File: src/rtl/ch_mean_pkg.sv
// Shared types and widths for the channel_mean statistics block.
// The widths here are the defaults; the top recomputes them from its own parameter.
package ch_mean_pkg;

  typedef enum logic [2:0] {
    IDLE  = 3'd0,
    ACCUM = 3'd1,
    DIV_R = 3'd2,
    DIV_G = 3'd3,
    DIV_B = 3'd4,
    DONE  = 3'd5
  } state_t;

  localparam int MAX_PIXELS_LOG2_DEF = 20;
  localparam int CNT_W     = MAX_PIXELS_LOG2_DEF + 1;
  localparam int SUM_W     = 8 + MAX_PIXELS_LOG2_DEF;
  localparam int DIV_STEPS = 8;

  function automatic int cnt_w_of(input int log2);
    return log2 + 1;
  endfunction

  function automatic int sum_w_of(input int log2);
    return log2 + 8;
  endfunction

endpackage

File: src/rtl/channel_mean_div.sv
// Sequential restoring divider producing an 8-bit quotient, one bit per cycle, MSB first.
// The start cycle performs the first step directly on i_dividend, so done is seen on the 8th cycle.
module channel_mean_div
  import ch_mean_pkg::*;
#(
  parameter int DIVD_W = SUM_W,
  parameter int DIVS_W = CNT_W
) (
  input  logic              clk,
  input  logic              rst,
  input  logic              i_start,
  input  logic [DIVD_W-1:0] i_dividend,
  input  logic [DIVS_W-1:0] i_divisor,
  output logic [7:0]        o_quotient,
  output logic              o_done
);

  logic              r_active;
  logic [2:0]        r_idx;
  logic [DIVD_W-1:0] r_rem;
  logic [7:0]        r_q;

  logic              w_step;
  logic [2:0]        w_idx;
  logic [DIVD_W-1:0] w_rem_in;
  logic [DIVD_W-1:0] w_trial;
  logic              w_ge;
  logic [DIVD_W-1:0] w_rem_nxt;
  logic [7:0]        w_q_nxt;

  always_comb begin
    w_step    = i_start | r_active;
    w_idx     = i_start ? 3'(DIV_STEPS - 1) : r_idx;
    w_rem_in  = i_start ? i_dividend : r_rem;
    // divisor << 7 still fits because DIVD_W = DIVS_W + 7
    w_trial   = DIVD_W'(i_divisor) << w_idx;
    w_ge      = (w_rem_in >= w_trial);
    w_rem_nxt = w_ge ? (w_rem_in - w_trial) : w_rem_in;
    w_q_nxt   = (i_start ? 8'd0 : r_q) | (w_ge ? (8'd1 << w_idx) : 8'd0);
  end

  always_ff @(posedge clk or posedge rst) begin
    if (rst) begin
      r_active <= 1'b0;
      r_idx    <= 3'd0;
      r_rem    <= '0;
      r_q      <= 8'd0;
    end else if (w_step) begin
      r_rem    <= w_rem_nxt;
      r_q      <= w_q_nxt;
      r_idx    <= 3'(w_idx - 3'd1);
      r_active <= (w_idx != 3'd0);
    end
  end

  assign o_quotient = w_q_nxt;
  assign o_done     = w_step && (w_idx == 3'd0);

endmodule

File: src/rtl/channel_mean.sv
// Per-frame R/G/B floor means over a streamed pixel bus, using one shared divider three times.
// valid_o/busy_o follow state; the three means update on the same edge that enters DONE.
module channel_mean
  import ch_mean_pkg::*;
#(
  parameter int MAX_PIXELS_LOG2 = MAX_PIXELS_LOG2_DEF
) (
  input  logic       clk,
  input  logic       rst,
  input  logic       valid_i,
  input  logic       sof_i,
  input  logic       eof_i,
  input  logic [7:0] r_i,
  input  logic [7:0] g_i,
  input  logic [7:0] b_i,
  output logic [7:0] r_mean_o,
  output logic [7:0] g_mean_o,
  output logic [7:0] b_mean_o,
  output logic       valid_o,
  output logic       busy_o,
  output logic       err_o,
  output logic [2:0] state_o
);

  localparam int CW = cnt_w_of(MAX_PIXELS_LOG2);
  localparam int SW = sum_w_of(MAX_PIXELS_LOG2);
  localparam logic [CW-1:0] MAX_CNT = CW'(1) << MAX_PIXELS_LOG2;

  state_t          r_state;
  logic [SW-1:0]   r_sum_r, r_sum_g, r_sum_b;
  logic [CW-1:0]   r_count;
  logic [7:0]      r_hold_r, r_hold_g;
  logic [7:0]      r_mean_r, r_mean_g, r_mean_b;
  logic            r_start;
  logic            r_err;

  state_t          w_nxt;
  logic            w_load, w_add, w_err, w_start;
  logic [SW-1:0]   w_dividend;
  logic [7:0]      w_quot;
  logic            w_div_done;

  // Valid/ready: there is no ready; a beat counts only when valid_i is high and the state accepts it.
  always_comb begin
    w_nxt  = r_state;
    w_load = 1'b0;
    w_add  = 1'b0;
    w_err  = 1'b0;
    unique case (r_state)
      IDLE: begin
        if (valid_i && sof_i) begin
          w_load = 1'b1;
          w_nxt  = eof_i ? DIV_R : ACCUM;
        end
      end
      ACCUM: begin
        if (valid_i) begin
          if (sof_i) begin
            w_load = 1'b1;
            w_err  = 1'b1;
          end else if (r_count == MAX_CNT) begin
            w_err  = 1'b1;
          end else begin
            w_add  = 1'b1;
          end
          if (eof_i) w_nxt = DIV_R;
        end
      end
      DIV_R: begin
        w_err = valid_i && sof_i;
        if (w_div_done) w_nxt = DIV_G;
      end
      DIV_G: begin
        w_err = valid_i && sof_i;
        if (w_div_done) w_nxt = DIV_B;
      end
      DIV_B: begin
        w_err = valid_i && sof_i;
        if (w_div_done) w_nxt = DONE;
      end
      DONE: begin
        w_err = valid_i && sof_i;
        w_nxt = IDLE;
      end
      default: w_nxt = IDLE;
    endcase
    w_start = (w_nxt != r_state) && (w_nxt == DIV_R || w_nxt == DIV_G || w_nxt == DIV_B);
  end

  always_comb begin
    w_dividend = r_sum_r;
    if (r_state == DIV_G) w_dividend = r_sum_g;
    if (r_state == DIV_B) w_dividend = r_sum_b;
  end

  channel_mean_div #(
    .DIVD_W (SW),
    .DIVS_W (CW)
  ) u_div (
    .clk        (clk),
    .rst        (rst),
    .i_start    (r_start),
    .i_dividend (w_dividend),
    .i_divisor  (r_count),
    .o_quotient (w_quot),
    .o_done     (w_div_done)
  );

  always_ff @(posedge clk or posedge rst) begin
    if (rst) begin
      r_state  <= IDLE;
      r_sum_r  <= '0;
      r_sum_g  <= '0;
      r_sum_b  <= '0;
      r_count  <= '0;
      r_hold_r <= 8'd0;
      r_hold_g <= 8'd0;
      r_mean_r <= 8'd0;
      r_mean_g <= 8'd0;
      r_mean_b <= 8'd0;
      r_start  <= 1'b0;
      r_err    <= 1'b0;
    end else begin
      r_state <= w_nxt;
      r_start <= w_start;
      r_err   <= w_err;
      if (w_load) begin
        r_sum_r <= SW'(r_i);
        r_sum_g <= SW'(g_i);
        r_sum_b <= SW'(b_i);
        r_count <= CW'(1);
      end else if (w_add) begin
        r_sum_r <= r_sum_r + SW'(r_i);
        r_sum_g <= r_sum_g + SW'(g_i);
        r_sum_b <= r_sum_b + SW'(b_i);
        r_count <= r_count + CW'(1);
      end
      if (w_div_done && r_state == DIV_R) r_hold_r <= w_quot;
      if (w_div_done && r_state == DIV_G) r_hold_g <= w_quot;
      // Blue comes straight from the divider so all three land together entering DONE
      if (w_div_done && r_state == DIV_B) begin
        r_mean_r <= r_hold_r;
        r_mean_g <= r_hold_g;
        r_mean_b <= w_quot;
      end
    end
  end

  assign r_mean_o = r_mean_r;
  assign g_mean_o = r_mean_g;
  assign b_mean_o = r_mean_b;
  assign valid_o  = (r_state == DONE);
  assign busy_o   = (r_state == DIV_R) || (r_state == DIV_G) || (r_state == DIV_B) || (r_state == DONE);
  assign err_o    = r_err;
  assign state_o  = r_state;

endmodule

File: config.mk
export PLATFORM = ihp-sg13g2
export DESIGN_NAME = channel_mean
export DESIGN_NICKNAME = d
export VERILOG_FILES = /design/src/rtl/ch_mean_pkg.sv /design/src/rtl/channel_mean_div.sv /design/src/rtl/channel_mean.sv
export SDC_FILE = /design/constraint.sdc
export NUM_CORES = 1
export LEC_CHECK = 0
export BUFFER_PORTS_ARGS = -buffer_cell sg13g2_buf_2
export CAP_MARGIN = 10
export CORE_MARGIN = 20
export CORE_UTILIZATION = 40
export CTS_CLUSTER_SIZE = 7
export DETAILED_ROUTE_END_ITERATION = 8
export SYNTH_ARGS = -nofsm -noshare
export SYNTH_HDL_FRONTEND = slang
export SYNTH_SLANG_ARGS = --single-unit
File: constraint.sdc
create_clock -name clk -period 3.7 [get_ports clk]
set_input_delay 0.37 -clock clk [delete_from_list [all_inputs] [get_ports clk]]
set_output_delay 0.37 -clock clk [all_outputs]
set_load 0.02 [all_outputs]
==> reports/results.tsv, run 1 <==
stage	metric	value	unit
run_status	status	finished with violations	
run_status	violations	fanout limit	
global_routing	grt_max_degree	17	
clocking	root_buffer	buf_8	
yosys	synth_seq_cells	190	
yosys	synthTopCellsByArea	dfrbpq_1 35%, nor2_1 5.6%, buf_1 4.6%	
route	post_drt_wl_per_cell	29.3	um
sta	worstMarginPinSlew	0.523	ns
route	antenna_left	0	
sta	finalMaxSlewViolations	0	
die	taps	0	
min_path	holdCritPathClass	in2reg	
global_routing	grt.total_usage	7.96	%
run	drv_cap	0	
yosys	synth_comb_area_leader	simple AND/OR/NAND/NOR gates	
clocking	numCtsBuffers	49	
yosys	ys.flop_type	dfrbpq_1	
layout	syn_to_final_growth	1.62	%
yosys	ys_warn_count	1	
placed_design	place_congestion	0.501	
clocking	insertion_delay	0.38	ns
route	drtIter0Drc	897	
yosys	synthesis.nets	1926	
global_routing	antenna_found_initial	0	
clocking	postCtsSetupBuffers	0	
die	rows	67	
layout	multi_input_area	14400	sq um
pwr	p_leak	2.52	uW
route	dr.pass1.iters	5	
yosys	synth_area	26900	sq um
sta	finalHoldViolCount	0	
die	die_area	89700	sq um
die	dieHeight	299	um
critical_path	ff2ff_setup_slack	0.21	ns
layout	final_cells	1885	
sta	fin_ws	0.208	ns
critical_path	cp.arrival	3.75	ns
layout	regArea	9310	sq um
yosys	ys_types	39	
critical_path	startpoint_type	flop	
sta	setup_tns	0	ns
critical_path	r2r-end	u_div.r_rem[6]	
clocking	cts_sinks	190	
global_routing	metal3_usage	12.9	%
sta	clock_skew	0.0138	ns
yosys	syn_area_per_cell	14.2	sq um
sta	drv_fanout	1	
die	core-area	65600	sq um
critical_path	critical_path_class	reg2reg	
layout	n_fill_cell	4081	
clocking	clk_pin_slew	0.03	ns
global_routing	overflow	0	
critical_path	reg2reg_from	state_o[1]	
yosys	yosysMostFrequentCell	nor2_1	
yosys	yosys.area_share.simple	25.5	%
die	start_util	41.0	%
sta	fmax	286	MHz
placed_design	hpwl	43.6	mm
global_routing	grt_use_metal4	0.258	%
layout	num-nets-final	1914	
yosys	netlist_instances	1897	
global_routing	grt_pass1_vias	12600	
global_routing	grt_first_pass_wirelength	85.4	mm
critical_path	ff2ff_path_depth	17	
min_path	holdPathStages	3	
placed_design	dp_cells	1828	
critical_path	crit_required	3.96	ns
yosys	yosys.area.top_type	dfrbpq_1	
pwr	irDropWorstVdd	25.2	mV
clocking	ctsHoldBuffers	0	
yosys	ys_seq_area_share	34.6	%
clocking	htreeDepth	5	
layout	drive_above_1_share	7.69	%
layout	antenna_cells	0	
clocking	cts_tree	done	
yosys	synth_commonest_cells	207 x nor2_1, 190 x dfrbpq_1, 172 x buf_1, 133 x nand2_1, 126 x o21ai_1	
route	wl	55.2	mm
placed_design	dp_slack	0.230	ns
min_path	hold_path_startpoint	g_i[0]	
sta	setup_viol	0	
yosys	synthXorXnorAreaFrac	6.69	%
pwr	pwr_density_cell	362	nW/um^2
die	die_x	299	um
yosys	synth_compound_area_share	15.1	%
placed_design	io_buffer_count	58	
sta	slew_headroom	79.2	%
die	num_io_pins	59	
pwr	total_power	9900	uW
sta	fin_crit	3.49	ns
clocking	cts_resized	0	
sta	finalCritPeriodShare	94.4	%
critical_path	crit_fanout	8	
yosys	synthMuxAreaShare	6.03	%
clocking	clock_path_buffers	3	
route	drc_errors	0	
global_routing	grtUsagemetal2	19.4	%
critical_path	end_kind	flop	
min_path	min_to	r_sum_g[0]	
route	via_per_inst	6.93	
yosys	synth_top_area_share	34.6	%
sta	rsz0062_at_grt	false	
route	route.vias.total	13100	
global_routing	top_usage_layer	Metal2	
[layout make-up]
cell class / count / share of cell area (%)
Multi-Input combinational cell: 1341 / 52.5
Sequential cell: 190 / 34.0
Timing Repair Buffer: 221 / 6.31
Clock buffer: 49 / 5.50
Inverter: 82 / 1.64
Clock inverter: 2 / 0.0398
[cell families (layout without fill, tap and decap cells)]
| group | after synthesis | after routing |
|---|---|---|
| AO/OA/AOI/OAI | 387 | 387 |
| XOR/XNOR | 124 | 124 |
| buffers and inverters | 366 | 354 |
| flip-flops | 190 | 190 |
| multiplexers | 73 | 73 |
| AND/OR/NAND/NOR | 757 | 757 |
[how the worst max path moves through the flow]
| stage | startpoint | to | depth (start not counted) |
|---|---|---|---|
| 6_report | state_o[1] | u_div.r_rem[6] | 17 |
| 5_1_grt | state_o[1] | u_div.r_rem[3] | 17 |
| 4_1_cts | state_o[1] | u_div.r_rem[0] | 17 |
| 3_5_place_dp | state_o[1] | u_div.r_rem[1] | 18 |
| 3_3_place_gp | state_o[1] | u_div.r_rem[1] | 18 |
| 2_1_floorplan | state_o[2] | u_div.r_rem[7] | 21 |
[critical path, cell delays in order (launching register included)]
cell and delay, ns:
dfrbpq_1 0.25, buf_1 0.19, buf_1 0.20, nand3b_1 0.27, o21ai_1 0.14, or3_1 0.18
a21oi_2 0.11, a21o_1 0.18, a221oi_1 0.29, nand4_1 0.23, and3_1 0.12, a221oi_1 0.27
a21oi_2 0.24, buf_4 0.15, buf_1 0.16, nor3_1 0.15, xnor2_1 0.12, mux2_1 0.11
[power breakdown]
| part | switching [uW] | internal (uW) |
|---|---|---|
| logic | 2490 | 1730 |
| registers | 279 | 3450 |
| clock network | 656 | 1290 |
| total | 3420 | 6470 |
[sequential cells by signal (all words and copies together), names as in the netlist]
signal / flops
r_sum_g: 28
r_hold_r: 8
u_div.r_idx: 3
b_mean_o: 8
u_div.r_active: 1
err_o: 1
r_mean_o: 8
u_div.r_q: 8
r_hold_g: 8
r_sum_b: 28
r_sum_r: 28
u_div.r_rem: 28
r_count: 21
g_mean_o: 8
state_o: 3
r_start: 1
[routing by layer]
layer   share of wire (%)  wire [um]  vias up
Metal4                4.4       2430        4
Metal5              0.042         23        -
Metal1                  -          -     6578
Metal2                 51      28000     6095
Metal3                 45      24800      395
[metrics by stage]
step / instance area, sq um / util (%) / hold slack, ns
after floorplan: 26900 / - / 0.260
after global placement: 25800 / 39.3 / 0.272
after detailed placement: 25800 / 39.3 / 0.273
after CTS: 27300 / 41.6 / 0.165
after global routing: 27400 / 41.7 / 0.183
final: 27400 / 41.7 / 0.195
[cell usage in the layout (no fill, tap or decap)]
cell and count:
nor2_1 207, nand2b_1 18, buf_2 64, xnor2_1 86
or4_1 12, nand2_2 2, nand3_1 65, mux4_1 15
mux2_1 58, nor2b_1 20, and3_1 24, buf_4 1
buf_8 33, a21o_1 36, or2_1 35, nand2_1 133
nand2b_2 2, and4_1 23, or3_1 18, inv_1 82
nand3b_1 15, nor4_2 4, nor3_1 48, dfrbpq_1 190
buf_1 156, nor4_1 15, nand4_1 44, nor3_2 4
nor2b_2 1, and2_1 61, a21oi_1 102, inv_2 2
xor2_1 38, a221oi_1 47, buf_16 16, a22oi_1 66
nor2_2 6, a21oi_2 10, o21ai_1 126
No activity file was read; power rests on OpenSTA's default activity.
==> inputs of run 2 (changes only) <==
--- a/config.mk
+++ b/config.mk
@@ -11,6 +11,8 @@
 export CORE_UTILIZATION = 40
 export CTS_CLUSTER_SIZE = 7
 export DETAILED_ROUTE_END_ITERATION = 8
+export GPL_TIMING_DRIVEN = 0
 export SYNTH_ARGS = -nofsm -noshare
 export SYNTH_HDL_FRONTEND = slang
+export SYNTH_HIERARCHICAL = 1
 export SYNTH_SLANG_ARGS = --single-unit
==> run 2 against run 1 <==
Effect of this change: the flow still finishes with violations (fanout limit); via count up 8.4%; non-clock buffer count up 153; worst setup slack lost 0.0085 ns; sequential power fell by 3%; critical endpoint is now u_div/r_rem[6].
==> reports/results.tsv, run 2 <==
stage	metric	value	unit
die	start_util	40.9	%
placed_design	hpwl	50.8	mm
layout	antenna_cells	0	
route	antenna_left	0	
critical_path	r2r-end	u_div/r_rem[6]	
sta	slew_headroom	86.0	%
die	rows	66	
pwr	switching_share	33.7	%
layout	fin_util	46.0	%
pwr	clkPwrFrac	18.9	%
pwr	pwr-share-comb	46.2	%
min_path	min_to	err_o	
global_routing	overflow	0	
critical_path	cp.arrival	3.75	ns
clocking	ctsHoldBuffers	0	
pwr	switchingPower	3490	uW
yosys	netlist_instances	1797	
route	dr.pass1.iters	5	
layout	final_cell_area	29200	sq um
clocking	htreeDepth	5	
yosys	ys_seq_area_share	35.8	%
die	core-area	63500	sq um
run	drv_cap	0	
pwr	irDropWorstVdd	6.42	mV
sta	clock_skew	0.0103	ns
yosys	synthTopCellsByArea	dfrbpq_1 36%, mux2_1 7.1%, o21ai_1 5.8%	
clocking	clock_path_buffers	3	
sta	drv_fanout	1	
pwr	p_leak	2.30	uW
sta	finalHoldViolCount	0	
critical_path	startpoint_type	flop	
route	drc_errors	0	
yosys	ys.flop_type	dfrbpq_1	
clocking	insertion_delay	0.38	ns
critical_path	crit_required	3.95	ns
global_routing	grt_pass1_vias	13600	
die	num_io_pins	59	
route	route.vias.total	14200	
clocking	root_buffer	buf_8	
yosys	synthesis.nets	1826	
die	die_x	295	um
critical_path	ff2ff_setup_slack	0.20	ns
critical_path	reg2reg_from	u_div/r_idx[0]	
route	post_drt_wl_per_cell	31.6	um
yosys	syn_area_per_cell	14.5	sq um
sta	finalCritPeriodShare	94.6	%
yosys	yosys.area.top_type	dfrbpq_1	
pwr	total_power	10400	uW
run_status	violations	fanout limit	
die	die_area	87000	sq um
critical_path	end_kind	flop	
sta	fin_crit	3.50	ns
layout	num-nets-final	2068	
sta	finalMaxSlewViolations	0	
pwr	p_seq_share	34.9	%
critical_path	critical_path_class	reg2reg	
global_routing	grt.total_usage	9.59	%
min_path	holdCritPathClass	in2reg	
layout	syn_to_final_growth	12.4	%
die	dieHeight	295	um
yosys	synth_seq_cells	190	
clocking	numCtsBuffers	49	
critical_path	ff2ff_path_depth	24	
clocking	cts_sinks	190	
yosys	synth_top_area_share	35.8	%
yosys	ys_warn_count	4	
placed_design	placed_area	27300	sq um
critical_path	crit_fanout	8	
sta	worstMarginPinSlew	0.351	ns
pwr	p_int	6870	uW
sta	fmax	286	MHz
min_path	hold_path_startpoint	valid_i	
global_routing	grt_first_pass_wirelength	97.3	mm
run_status	status	finished with violations	
layout	drive_above_1_share	12.4	%
global_routing	grt_max_degree	17	
layout	final_common_cell	buf_1	
layout	final_cells	2039	
route	via_per_inst	6.95	
yosys	synth_area	26000	sq um
global_routing	antenna_found_initial	0	
clocking	clk_pin_slew	0.03	ns
clocking	cts_tree	done	
yosys	yosysMostFrequentCell	nand2_1	
min_path	holdPathStages	2	
route	wl	64.4	mm
placed_design	place_congestion	0.507	
layout	mostFrequentLayoutCells	219 x buf_1, 192 x nand2_1, 190 x dfrbpq_1	
die	taps	0	
placed_design	io_buffer_count	49	
sta	setup_viol	0	
route	drtIter0Drc	936	
placed_design	dp_cells	1966	
yosys	synth_commonest_cells	196 x nand2_1, 190 x dfrbpq_1, 166 x o21ai_1, 137 x nor2_1, 120 x buf_1	
pwr	pwr_density_cell	355	nW/um^2
yosys	ys_types	40	
[run 2: logic make-up after synthesis]
logic type / count (synthesis) / synth area share, %
and+or+nand+nor: 705 / 24.4
DFF: 190 / 35.8
muxes: 118 / 9.55
AOI/OAI and AO/OA: 420 / 16.4
buffers and inverters: 264 / 8.26
xor gates and xnor gates: 100 / 5.59
[run 2: final cells by class]
cell class / count / area [sq um]
multi-input cells: 1343 / 14600
plain buffers: 178 / 1690
repair buffers: 196 / 1660
inverters: 81 / 441
clock buffers: 49 / 1500
flip-flops and latches: 190 / 9310
clock inverters: 2 / 10.9
fillers: 3789 / 34300
[run 2: power by group through the flow]
stage | clock [uW] | combinational (uW) | sequential [uW]
2_1_floorplan | 0 | 3470 | 3620
3_3_place_gp | 0 | 4250 | 3650
3_5_place_dp | 0 | 4540 | 3640
4_1_cts | 1970 | 4630 | 3620
5_1_grt | 2060 | 5210 | 3650
6_report | 1960 | 4790 | 3620
[run 2: worst max-delay path by stage]
stage / start / to / slack [ns] / depth (start not counted)
floorplan: rst / b_mean_o[0] / 0.57 / 1
finish: u_div/r_idx[0] / u_div/r_rem[6] / 0.20 / 24
detailed placement: r_start / b_mean_o[2] / -0.72 / 21
CTS: state_o[2] / u_div/r_rem[6] / 0.002 / 29
global placement: rst / r_hold_g[1] / -0.83 / 2
global route: state_o[2] / u_div/r_rem[6] / -0.02 / 26
[run 2: per-layer routing]
metal   track usage [%]  wire length [um]  up-vias  part of all wire (%)
Metal1                -                 -     6912                     -
Metal2             22.7             31100     6583                    48
Metal3             15.9             29100      660                    45
Metal4            0.465              4160       15                   6.5
Metal5                0               147        -                  0.23
[run 2: metrics by stage]
stage / hold WS (ns) / setup TNS, ns / setup slack (ns)
after detailed placement: 0.276 / -32.45 / -0.722
after global placement: 0.272 / -99.90 / -0.827
after global routing: 0.112 / -0.0276 / -0.0218
final: 0.154 / 0 / 0.200
after CTS: 0.120 / 0 / 0.00181
after floorplan: 0.262 / 0 / 0.566
[run 2: timing repair]
| item | in CTS | in global routing |
|---|---|---|
| endpoints found under the setup margin | 78 | 68 |
| pin swaps | 5 | 14 |
| setup buffers | 8 | 19 |
| cloned | 0 | 0 |
| resized for setup | 28 | 44 |
[run 2: worst max-delay path, cell delays in order, from the launching register on]
cell	delay, ns
dfrbpq_1	0.21
buf_16	0.09
buf_2	0.16
or2_1	0.13
buf_8	0.10
buf_16	0.07
buf_2	0.15
buf_4	0.14
buf_4	0.14
mux4_1	0.26
mux2_1	0.20
xnor2_1	0.13
nand3_1	0.17
nor4_2	0.17
o21ai_1	0.07
a21o_1	0.13
buf_8	0.08
a221oi_1	0.20
o21ai_1	0.12
buf_4	0.13
buf_8	0.09
buf_2	0.12
a21oi_1	0.12
xor2_1	0.13
o21ai_1	0.08
